$ cat config.mk
export PLATFORM = ihp-sg13g2
export DESIGN_NAME = threshold_scan_scheduler
export DESIGN_NICKNAME = d
export VERILOG_FILES = /design/src/rtl/neuron_sched_pkg.sv /design/src/rtl/neuron_pot_regfile.sv /design/src/rtl/threshold_scan_scheduler.sv
export SDC_FILE = /design/constraint.sdc
export NUM_CORES = 1
export LEC_CHECK = 0
export BUFFER_PORTS_ARGS = -buffer_cell sg13g2_buf_2
export CAP_MARGIN = 30
export CELL_PAD_IN_SITES_DETAIL_PLACEMENT = 0
export CELL_PAD_IN_SITES_GLOBAL_PLACEMENT = 1
export CORE_MARGIN = 24
export CORE_UTILIZATION = 43
export DETAILED_ROUTE_END_ITERATION = 8
export PLACE_DENSITY = 0.9
export SYNTH_ARGS = -nofsm -noshare
export SYNTH_HDL_FRONTEND = slang
export SYNTH_SLANG_ARGS = --single-unit
$ cat constraint.sdc
create_clock -name clk -period 1 [get_ports clk]
set_clock_uncertainty 0.15 [all_clocks]
set_input_delay 0.1 -clock clk [delete_from_list [all_inputs] [get_ports clk]]
set_output_delay 0.1 -clock clk [all_outputs]
set_load 0.01 [all_outputs]
$ cat src/rtl/neuron_sched_pkg.sv
// Shared types and defaults for the threshold scan scheduler.
package neuron_sched_pkg;

    localparam int unsigned WIDTH          = 8;
    localparam int unsigned DEF_N_NEURONS  = 8;
    localparam logic [WIDTH-1:0] DEF_REST_VAL = 8'd0;

    typedef enum logic [1:0] {
        IDLE    = 2'd0,
        COMPARE = 2'd1,
        EMIT    = 2'd2,
        DONE    = 2'd3
    } state_t;

endpackage

$ cat src/rtl/neuron_pot_regfile.sv
// Membrane-potential register bank: one write port, one clear port, async read.
module neuron_pot_regfile #(
    parameter int unsigned N_NEURONS = neuron_sched_pkg::DEF_N_NEURONS,
    parameter int unsigned IDX_W     = 3,
    parameter int unsigned WIDTH     = neuron_sched_pkg::WIDTH,
    parameter logic [WIDTH-1:0] REST_VAL = neuron_sched_pkg::DEF_REST_VAL
) (
    input  logic             clk,
    input  logic             rst,
    input  logic             i_wr_en,
    input  logic [IDX_W-1:0] i_wr_idx,
    input  logic [WIDTH-1:0] i_wr_data,
    input  logic             i_clr_en,
    input  logic [IDX_W-1:0] i_clr_idx,
    input  logic [IDX_W-1:0] i_rd_idx,
    output logic [WIDTH-1:0] o_rd_data
);

    logic [WIDTH-1:0] r_pot [N_NEURONS];

    // Write beats clear on the same index; indices outside the bank match nothing.
    always_ff @(posedge clk) begin
        for (int i = 0; i < int'(N_NEURONS); i++) begin
            if (rst) begin
                r_pot[i] <= REST_VAL;
            end else if (i_wr_en && (i_wr_idx == IDX_W'(i))) begin
                r_pot[i] <= i_wr_data;
            end else if (i_clr_en && (i_clr_idx == IDX_W'(i))) begin
                r_pot[i] <= REST_VAL;
            end
        end
    end

    assign o_rd_data = r_pot[i_rd_idx];

endmodule

$ cat src/rtl/threshold_scan_scheduler.sv
// Scans the potential bank through a shared comparator and emits spike events.
module threshold_scan_scheduler #(
    parameter int unsigned N_NEURONS = neuron_sched_pkg::DEF_N_NEURONS,
    parameter int unsigned IDX_W     = 3,
    parameter int unsigned WIDTH     = neuron_sched_pkg::WIDTH,
    parameter logic [WIDTH-1:0] REST_VAL = neuron_sched_pkg::DEF_REST_VAL
) (
    input  logic             clk,
    input  logic             rst,
    input  logic             start,
    input  logic [WIDTH-1:0] thresh,
    input  logic             wr_en,
    input  logic [IDX_W-1:0] wr_idx,
    input  logic [WIDTH-1:0] wr_data,
    output logic [WIDTH-1:0] cmp_a,
    output logic [WIDTH-1:0] cmp_b,
    input  logic             cmp_lt,
    input  logic             cmp_eq,
    input  logic             cmp_gt,
    output logic             spk_valid,
    input  logic             spk_ready,
    output logic [IDX_W-1:0] spk_idx,
    output logic             busy,
    output logic             done,
    output logic [IDX_W:0]   spike_count
);

    import neuron_sched_pkg::*;

    localparam int unsigned CNT_W = IDX_W + 1;
    localparam logic [IDX_W-1:0] LAST_IDX = IDX_W'(N_NEURONS - 1);

    state_t           r_state;
    state_t           w_state_nxt;
    logic [IDX_W-1:0] r_idx;
    logic [WIDTH-1:0] r_thr;
    logic [CNT_W-1:0] r_cnt;
    logic             w_ge;
    logic             w_last;
    logic             w_handshake;

    assign w_ge        = cmp_gt | cmp_eq;
    assign w_last      = (r_idx == LAST_IDX);
    assign w_handshake = (r_state == EMIT) && spk_ready;

    neuron_pot_regfile #(
        .N_NEURONS (N_NEURONS),
        .IDX_W     (IDX_W),
        .WIDTH     (WIDTH),
        .REST_VAL  (REST_VAL)
    ) u_regfile (
        .clk       (clk),
        .rst       (rst),
        .i_wr_en   (wr_en),
        .i_wr_idx  (wr_idx),
        .i_wr_data (wr_data),
        .i_clr_en  (w_handshake),
        .i_clr_idx (r_idx),
        .i_rd_idx  (r_idx),
        .o_rd_data (cmp_a)
    );

    // Next-state logic and state-decoded outputs.
    always_comb begin
        w_state_nxt = r_state;
        spk_valid   = 1'b0;
        busy        = 1'b1;
        done        = 1'b0;
        unique case (r_state)
            IDLE: begin
                busy = 1'b0;
                if (start) w_state_nxt = COMPARE;
            end
            COMPARE: begin
                if (w_ge)        w_state_nxt = EMIT;
                else if (w_last) w_state_nxt = DONE;
            end
            EMIT: begin
                spk_valid = 1'b1;
                if (spk_ready) w_state_nxt = w_last ? DONE : COMPARE;
            end
            DONE: begin
                done        = 1'b1;
                w_state_nxt = IDLE;
            end
            default: w_state_nxt = IDLE;
        endcase
    end

    // State, scan index, sampled threshold and spike counter.
    always_ff @(posedge clk) begin
        if (rst) begin
            r_state <= IDLE;
            r_idx   <= '0;
            r_thr   <= '0;
            r_cnt   <= '0;
        end else begin
            r_state <= w_state_nxt;
            if ((r_state == IDLE) && start) begin
                r_thr <= thresh;
                r_idx <= '0;
                r_cnt <= '0;
            end else if ((r_state == COMPARE) && !w_ge && !w_last) begin
                r_idx <= r_idx + IDX_W'(1);
            end else if (w_handshake) begin
                r_cnt <= r_cnt + CNT_W'(1);
                if (!w_last) r_idx <= r_idx + IDX_W'(1);
            end
        end
    end

    // Comparator sanity: exactly one relation flag while a compare is in flight.
    always_ff @(posedge clk) begin
        if (!rst && (r_state == COMPARE)) begin
            assert ($onehot({cmp_lt, cmp_eq, cmp_gt}))
                else $error("comparator flags not one-hot");
        end
    end

    assign cmp_b       = r_thr;
    assign spk_idx     = r_idx;
    assign spike_count = r_cnt;

endmodule

==> impl_metrics.env, run 1 <==
export IMPL_irDropWorstVdd_mv=17.8
export IMPL_yosys_area_top_type="dfrbpq_1"
export IMPL_die_height_um=184
export IMPL_cts_tree="built"
export IMPL_synthCells=457
export IMPL_nets=679
export IMPL_drcViolationCount=0
export IMPL_synth_warning_count=1
export IMPL_hp_class="in2reg"
export IMPL_slew_violations=0
export IMPL_fp_dieW_um=184
export IMPL_required_ns=0.75
export IMPL_clkSinkCount=84
export IMPL_fin_crit_sh_pct=141
export IMPL_num_vias=3909
export IMPL_port_buffers=51
export IMPL_setup_slack_ns=-0.405
export IMPL_synth_most_common_cell="nand2_1"
export IMPL_fill_cells=950
export IMPL_ys_seq_area_share_pct=51.8
export IMPL_drive_gt1_share_pct=19.5
export IMPL_drv_fanout=1
export IMPL_clkTransAtPathRegs_ns=0.04
export IMPL_grt_usage_pct=7.19
export IMPL_cts_buffers_inserted=17
export IMPL_grt_pass1_vias=3942
export IMPL_cp_max_fo=8
export IMPL_first_pass_iters=4
export IMPL_rsz0062_at_grt="yes"
export IMPL_drt_iter0_drc=248
export IMPL_synthFlopType="dfrbpq_1"
export IMPL_cts_path_max_buffers=2
export IMPL_cts_root_buf="buf_4"
export IMPL_cap_violations=0
export IMPL_finalCriticalPeriod_ns=1.41
export IMPL_dp_cells=607
export IMPL_path_class="reg2out"
export IMPL_crit_arrival_ns=1.16
export IMPL_avgSynthCellArea_um2=17.4
export IMPL_run_status="finished with violations"
export IMPL_drt_wl_total_um=17800
export IMPL_rows=35
export IMPL_grt_overflow=0
export IMPL_p_leak_nw=537
export IMPL_tns_ns=-9.52
export IMPL_grt_pass1_wl_um=27300
export IMPL_powerDensity_nw_per_um2=712
export IMPL_max_slew_margin_rel_pct=89.3
export IMPL_setup_viol=89
export IMPL_dp_hpwl_um=12900
export IMPL_violations="max-fanout violations, negative setup slack"
export IMPL_syn_area_um2=7950
export IMPL_post_synth_top_area_fraction_pct=51.8
export IMPL_place_congestion=0.568
export IMPL_synth_seq_cells=84
export IMPL_hold_violations=0
export IMPL_antennaDiodeCount=0
export IMPL_htreeDepth=4
export IMPL_syn2layout_area_growth_pct=31.0
export IMPL_ys_top_cells_by_count="nand2_1 (86), dfrbpq_1 (84), a21oi_1 (78)"
export IMPL_fmaxAchievable_ghz=0.711
export IMPL_antenna_found_initial=0
export IMPL_layoutNonFillerInstCount=665
export IMPL_yosys_top_cells_area="dfrbpq_1 (52%), a21oi_1 (8.9%), nand3_1 (8.0%)"
export IMPL_ant_nets=0
export IMPL_start_kind="flip-flop"
export IMPL_wl_per_cell_um=26.7
export IMPL_endpoint_kind="output port"
export IMPL_die_area_um2=33800
export IMPL_nWellTaps=0
export IMPL_fin_hold_ws_ns=0.0272
export IMPL_fp_coreArea_um2=18000
export IMPL_grt_max_degree=17
export IMPL_synth_cell_types=28
export IMPL_clk_latency_ns=0.34
export IMPL_worst_pin_slew_ns=0.269
export IMPL_ioPinCount=53
export IMPL_routed_via_density=5.88
export IMPL_initial_core_util_pct=44.2
## cells by family after synthesis
kind of cell / after synthesis / share of synthesized area (%)
AOI/OAI and AO/OA: 80 / 9.13
xor gates and xnor gates: 4 / 0.730
buffers and inverters: 49 / 5.57
DFF: 84 / 51.8
muxes: 24 / 9.50
other: 1 / 0.0913
and+or+nand+nor: 215 / 23.2
## final cells by class
type / count / area [µm²] / share of cell area, %
Tie cell: 84 / 610 / 5.86
Inverter: 2 / 12.7 / 0.122
Sequential cell: 84 / 4130 / 39.6
Clock inverter: 12 / 65.3 / 0.628
Clock buffer: 20 / 414 / 3.97
Multi-Input combinational cell: 323 / 3450 / 33.1
Timing Repair Buffer: 140 / 1740 / 16.7
## repair_timing
item                       4_1_cts  5_1_grt
hold endpoints to repair        81        0
setup endpoints to repair       94       96
setup buffers                    2        3
pin swaps                        5       14
gates resized for setup         15       17
hold buffers                    21        0
## per-layer routing
layer	routed length, µm	track usage [%]	part of all wire, %
Metal5	4	0	0.023
Metal2	9160	17.7	52
Metal4	702	0.0797	3.9
Metal3	7910	11.6	45
## path summary, 6_finish.rpt
path,from,cells past startpoint,slack [ns],endpoint
max,flip-flop,4,-0.41,cmp_a[4]
min,wr_idx[1],6,0.03,u_regfile.r_pot[6][3]
max reg2reg,r_state[0],5,-0.18,flip-flop
min reg2reg,u_regfile.r_pot[2][6],2,0.15,u_regfile.r_pot[2][6]
## placed cells by master (no fill, tap or decap), drive strengths merged, types with 7 or more instances in the layout
master,instances
buf,139
nand2,89
tiehi,84
dfrbpq,84
a21oi,78
nand3,70
dlygate4sd3,21
mux4,16
inv,14
nor2,13
mux2,8
nand2b,7
nor2b,7
## per-stage QoR
step | instance area [µm²] | setup WS, ns | power [W] | utilization [%]
4_1_cts | 10300 | -0.423 | 0.00742 | 57.0
2_1_floorplan | 8650 | -0.00862 | 0.00499 | -
6_report | 10400 | -0.405 | 0.00741 | 57.9
3_3_place_gp | 9360 | -0.0725 | 0.00514 | 52.1
5_1_grt | 10400 | -0.477 | 0.00765 | 57.9
3_5_place_dp | 9360 | -0.111 | 0.00516 | 52.1
## critical path: stages (launching register included)
cell	delay [ns]
dfrbpq_2	0.21
buf_8	0.11
mux4_1	0.24
mux2_1	0.15
buf_2	0.10
## state kept, by name, summed over array words and instances, names as in the netlist, named ones only
| signal | flops |
|---|---|
| u_regfile.r_pot | 64 |
| cmp_b | 8 |
| spike_count | 4 |
| spk_idx | 3 |
| r_state | 2 |
## power breakdown
group          switching (W)  internal (W)  total (W)
Clock               0.000927       0.00128    0.00220
Sequential         0.0000350       0.00465    0.00468
Combinational       0.000284      0.000243   0.000527
No activity file was read; power rests on OpenSTA's default activity.
==> run 2, diff against run 1 <==
--- a/config.mk
+++ b/config.mk
@@ -13,4 +13,5 @@
 export CORE_UTILIZATION = 43
 export DETAILED_ROUTE_END_ITERATION = 8
+export GPL_TIMING_DRIVEN = 0
 export PLACE_DENSITY = 0.9
 export SYNTH_ARGS = -nofsm -noshare
==> constraint.sdc (replaced) <==
create_clock -name clk -period 1 [get_ports clk]
set_clock_uncertainty 0.15 [all_clocks]
set_input_delay 0 -clock clk [delete_from_list [all_inputs] [get_ports clk]]
set_output_delay 0 -clock clk [all_outputs]
set_load 0.01 [all_outputs]
==> run 2 against run 1 <==
  * The run still ends with max-fanout violations, negative setup slack unresolved
  * Global-route usage is 0.45 points higher
  * Hold slack better by 0.019 ns
  * Sequential power hardly changed
  * Non-clock buffer count is 12 higher
  * Clock power hardly changed
  * Flip-flop and latch count stayed put
  * Wire length is 7.8% higher
==> impl_metrics.env, run 2 (synthesized netlist as in run 1, its figures left out) <==
export IMPL_grt_pass1_vias=4044
export IMPL_nWellTaps=0
export IMPL_nets=691
export IMPL_wl_per_cell_um=28.4
export IMPL_first_pass_iters=4
export IMPL_drt_wl_total_um=19200
export IMPL_rows=35
export IMPL_slew_violations=0
export IMPL_reg2regPathDepth=5
export IMPL_port_buffers=40
export IMPL_cp_max_fo=8
export IMPL_fill_cells=909
export IMPL_max_slew_margin_rel_pct=87.6
export IMPL_endpoint_kind="output port"
export IMPL_path_class="reg2out"
export IMPL_clkSinkCount=84
export IMPL_setup_viol=93
export IMPL_setup_slack_ns=-0.373
export IMPL_largest_reg_flops=64
export IMPL_reg2reg_slack_ns=-0.14
export IMPL_antennaDiodeCount=0
export IMPL_syn2layout_area_growth_pct=35.2
export IMPL_clkTransAtPathRegs_ns=0.04
export IMPL_cts_tree="built"
export IMPL_powerDensity_nw_per_um2=699
export IMPL_violations="max-fanout violations, negative setup slack"
export IMPL_wl_metal3_um=8450
export IMPL_antenna_found_initial=0
export IMPL_fmaxAchievable_ghz=0.728
export IMPL_whs_path_depth=6
export IMPL_finalCriticalPeriod_ns=1.37
export IMPL_drcViolationCount=0
export IMPL_highest_layer="Metal4"
export IMPL_num_vias=3955
export IMPL_grt_max_degree=17
export IMPL_seqCellArea_um2=4120
export IMPL_worst_r2r_endpoint="u_regfile.r_pot[4][1]"
export IMPL_final_cell_area_um2=10700
export IMPL_drt_iter0_drc=253
export IMPL_hold_violations=0
export IMPL_fp_coreArea_um2=18000
export IMPL_fp_dieW_um=184
export IMPL_drive_gt1_share_pct=22.2
export IMPL_ant_nets=0
export IMPL_irDropWorstVdd_mv=9.88
export IMPL_multi_input_area_um2=3540
export IMPL_fin_crit_sh_pct=137
export IMPL_initial_core_util_pct=44.2
export IMPL_die_area_um2=33800
export IMPL_htreeDepth=4
export IMPL_postPlaceCellArea_um2=9100
export IMPL_p_leak_nw=526
export IMPL_die_height_um=184
export IMPL_cts_path_max_buffers=2
export IMPL_ioPinCount=53
export IMPL_start_kind="flip-flop"
export IMPL_routed_via_density=5.85
export IMPL_final_common_cell="tiehi"
export IMPL_clk_latency_ns=0.34
export IMPL_worst_pin_slew_ns=0.310
export IMPL_hp_class="in2reg"
export IMPL_crit_arrival_ns=1.22
export IMPL_rsz0062_at_grt="yes"
export IMPL_grt_pass1_wl_um=28700
export IMPL_r2r_start="spk_idx[2]"
export IMPL_top_register="u_regfile.r_pot"
export IMPL_fin_util_pct=59.8
export IMPL_grt_usage_pct=7.65
export IMPL_wl_metal2_um=9710
export IMPL_grt_overflow=0
export IMPL_mostFrequentLayoutCells="tiehi (84), dfrbpq_1 (79), nand2_1 (77), nand3_1 (70), a21oi_1 (64)"
export IMPL_min_delay_start="wr_idx[1]"
export IMPL_run_status="finished with violations"
export IMPL_cts_buffers_inserted=17
export IMPL_cts_root_buf="buf_4"
export IMPL_place_congestion=0.565
export IMPL_p_total_w=0.00751
export IMPL_metal4WireLength_um=1010
export IMPL_required_ns=0.85
export IMPL_dp_hpwl_um=13400
export IMPL_cap_violations=0
export IMPL_drv_fanout=1
export IMPL_min_to="u_regfile.r_pot[2][2]"
==> run 2: changes by cell type in the layout (fill, tap and decap cells not counted), sizes merged <==
cell	previous run	this run
dlygate4sd3	21	25
buf	139	146
==> run 2: how the worst max path moves through the flow <==
stage / to / slack [ns]
CTS: cmp_a[5] / -0.41
detailed placement: cmp_a[5] / -0.56
global route: cmp_a[4] / -0.43
finish: cmp_a[4] / -0.37
floorplan: spk_idx[1] / -0.009
global placement: cmp_a[4] / -0.25
==> run 2: final cells by class <==
class                           count  share of cell area (%)
Tie cell                           84                    5.67
Inverter                            2                   0.118
Clock buffer                       19                    3.78
Timing Repair Buffer              113                    13.9
Buffer                             39                    4.59
Multi-Input combinational cell    323                    33.0
Clock inverter                     12                   0.608
Sequential cell                    84                    38.4
==> run 2: where the power goes <==
group          internal [W]  switching, W
clock               0.00127      0.000925
sequential          0.00465     0.0000308
combinational      0.000307      0.000333
==> run 2: critical path, cell delays in order, from the launching register on <==
cell and delay [ns]:
dfrbpq_2 0.22, buf_16 0.09, buf_16 0.08, mux4_1 0.24, mux2_1 0.15, buf_2 0.10
==> run 2: timing repair <==
action                                  4_1_cts  5_1_grt
endpoints found under the hold margin        84        0
pin swaps                                    98       67
resized for setup                            62       48
endpoints found under the setup margin       95       95
setup buffers                                27        6
hold buffers                                 25        0
==> run 2: layer usage <==
layer | up-vias | global-route usage, %
Metal3 | 137 | 12.1
Metal1 | 2003 | -
Metal2 | 1815 | 18.8
Metal4 | 0 | 0.452
Metal5 | - | 0
==> run 2: metrics by stage <==
step / setup slack (ns) / std cells / setup TNS (ns) / hold WS, ns
floorplan: -0.00862 / 540 / -0.0720 / -0.0442
global placement: -0.247 / 580 / -7.12 / 0.0205
detailed placement: -0.562 / 598 / -23.82 / 0.0283
CTS: -0.412 / 674 / -11.41 / 0.0240
global route: -0.428 / 676 / -14.80 / 0.0475
finish: -0.373 / 676 / -9.33 / 0.0464
==> run 3, diff against run 2 <==
Clock period 1 ns to 1.25 ns, I/O delays scaled along.
==> run 3 against run 2 <==
  * The flow still finishes with violations (max-fanout violations, negative setup slack)
  * Register-to-register slack improved by 0.17 ns
  * Cell count down 0.89%
  * Hold slack worse by 0.040 ns
  * Clock power shrank 21%
  * Sequential power fell by 20%
  * Critical path depth unchanged
  * Design area down 3.8%
  * Count of clock-buffer cells in the layout down 2
  * Combinational power is 34% lower
  * Critical path type unchanged
==> impl_metrics.env, run 3 (synthesized netlist as in run 1, its figures left out) <==
export IMPL_drv_fanout=1
export IMPL_num_vias=3930
export IMPL_syn2layout_area_growth_pct=30.0
export IMPL_worst_pin_slew_ns=0.303
export IMPL_cts_path_max_buffers=2
export IMPL_min_delay_start="wr_idx[0]"
export IMPL_setup_viol=8
export IMPL_cpPeakStageDelay_ns=0.23
export IMPL_clkTransAtPathRegs_ns=0.04
export IMPL_drive_gt1_share_pct=16.1
export IMPL_violations="max-fanout violations, negative setup slack"
export IMPL_wl_per_cell_um=27.7
export IMPL_hold_violations=0
export IMPL_irDropWorstVdd_mv=9.88
export IMPL_layoutNonFillerInstCount=670
export IMPL_r2r_start="spk_idx[1]"
export IMPL_nets=687
export IMPL_port_buffers=40
export IMPL_cp_max_fo=8
export IMPL_first_pass_iters=4
export IMPL_drt_iter0_drc=178
export IMPL_grt_busiest_layer="Metal2"
export IMPL_grt_pass1_vias=4026
export IMPL_grt_use_metal4_pct=0.253
export IMPL_fp_coreArea_um2=18000
export IMPL_final_common_cell="nand2_1"
export IMPL_required_ns=1.10
export IMPL_max_slew_margin_rel_pct=87.9
export IMPL_setup_slack_ns=-0.113
export IMPL_path_class="reg2out"
export IMPL_ant_nets=0
export IMPL_fin_crit_sh_pct=109
export IMPL_min_to="u_regfile.r_pot[0][4]"
export IMPL_nWellTaps=0
export IMPL_grt_usage_pct=7.49
export IMPL_grt_use_metal2_pct=18.2
export IMPL_grt_max_degree=17
export IMPL_antennaDiodeCount=0
export IMPL_largest_reg_flops=64
export IMPL_hp_class="in2reg"
export IMPL_run_status="finished with violations"
export IMPL_place_congestion=0.568
export IMPL_rsz0062_at_grt="yes"
export IMPL_cap_violations=0
export IMPL_fp_dieW_um=184
export IMPL_worst_r2r_endpoint="u_regfile.r_pot[2][1]"
export IMPL_crit_path_cell_trace="buf_16, buf_16, mux4_1, mux2_1, buf_2"
export IMPL_p_leak_nw=537
export IMPL_antenna_found_initial=0
export IMPL_finalCriticalPeriod_ns=1.36
export IMPL_slew_violations=0
export IMPL_reg2reg_slack_ns=0.03
export IMPL_ioPinCount=53
export IMPL_fmaxAchievable_ghz=0.733
export IMPL_rows=35
export IMPL_routed_via_density=5.87
export IMPL_whs_path_depth=5
export IMPL_grt_overflow=0
export IMPL_tns_ns=-0.680
export IMPL_die_height_um=184
export IMPL_fin_hold_ws_ns=0.00634
export IMPL_cts_buffers_inserted=17
export IMPL_powerDensity_nw_per_um2=570
export IMPL_initial_core_util_pct=44.2
export IMPL_drt_wl_total_um=18600
export IMPL_clkSinkCount=84
export IMPL_endpoint_kind="output port"
export IMPL_die_area_um2=33800
export IMPL_dp_hpwl_um=13600
export IMPL_mostFrequentLayoutCells="nand2_1 (85), tiehi (84), dfrbpq_1 (81), a21oi_1 (77), nand3_1 (70)"
export IMPL_htreeDepth=4
export IMPL_cp_slowest_cell="dfrbpq_2"
export IMPL_reg2regPathDepth=7
export IMPL_p_total_w=0.00589
export IMPL_grt_pass1_wl_um=28400
export IMPL_cts_root_buf="buf_4"
export IMPL_use_metal3_pct=12.2
export IMPL_worst_path_most_repeated_cell="buf_16"
export IMPL_fin_util_pct=57.5
export IMPL_crit_arrival_ns=1.21
export IMPL_top_register="u_regfile.r_pot"
export IMPL_cts_tree="built"
export IMPL_drcViolationCount=0
export IMPL_clk_latency_ns=0.34
export IMPL_dp_cells=598
export IMPL_start_kind="flip-flop"
run 3: area by class of cell:
cell class	count	area, µm²
fillers	959	7640
clock inverters	12	65.3
clock buffers	17	392
tie cells	84	610
multi-input cells	323	3410
flip-flops and latches	84	4120
inverters	2	10.9
repair buffers	102	1210
plain buffers	46	510
run 3: power breakdown:
group | switching (W) | internal, W | total, W
sequential | 0.0000232 | 0.00372 | 0.00374
clock | 0.000731 | 0.000994 | 0.00173
combinational | 0.000233 | 0.000191 | 0.000425
total | 0.000988 | 0.00490 | 0.00589
run 3: timing repair:
action | in CTS | in global routing
hold endpoints to repair | 84 | 0
resized for setup | 28 | 18
pin swaps | 1 | 12
setup buffers | 3 | 14
hold buffers | 28 | 0
setup endpoints to repair | 66 | 63
run 3: metrics by stage:
step           cell area [µm²]  setup WS, ns
3_3_place_gp              8910        0.0213
6_report                 10300        -0.113
2_1_floorplan             8550         0.199
4_1_cts                  10200        -0.155
3_5_place_dp              9040        -0.299
5_1_grt                  10300        -0.181
run 3: how the worst max path moves through the flow:
stage	from	depth (start not counted)	endpoint
CTS	flip-flop	6	cmp_a[4]
global route	flip-flop	5	cmp_a[4]
floorplan	spk_idx[1]	6	u_regfile.r_pot[2][0]
global placement	flip-flop	5	cmp_a[4]
finish	flip-flop	5	cmp_a[4]
detailed placement	flip-flop	6	cmp_a[4]
run 3: worst max-delay path, delay by kind of cell, from the launching register on:
family                 cells  cell delay, ns
flip-flops                 1            0.23
buffers and inverters      3            0.27
multiplexers               2            0.38
run 3: layer usage:
metal | wire (µm) | up-vias
Metal1 | - | 1996
Metal2 | 9310 | 1780
Metal3 | 8340 | 152
Metal4 | 933 | 2
Metal5 | 3 | -
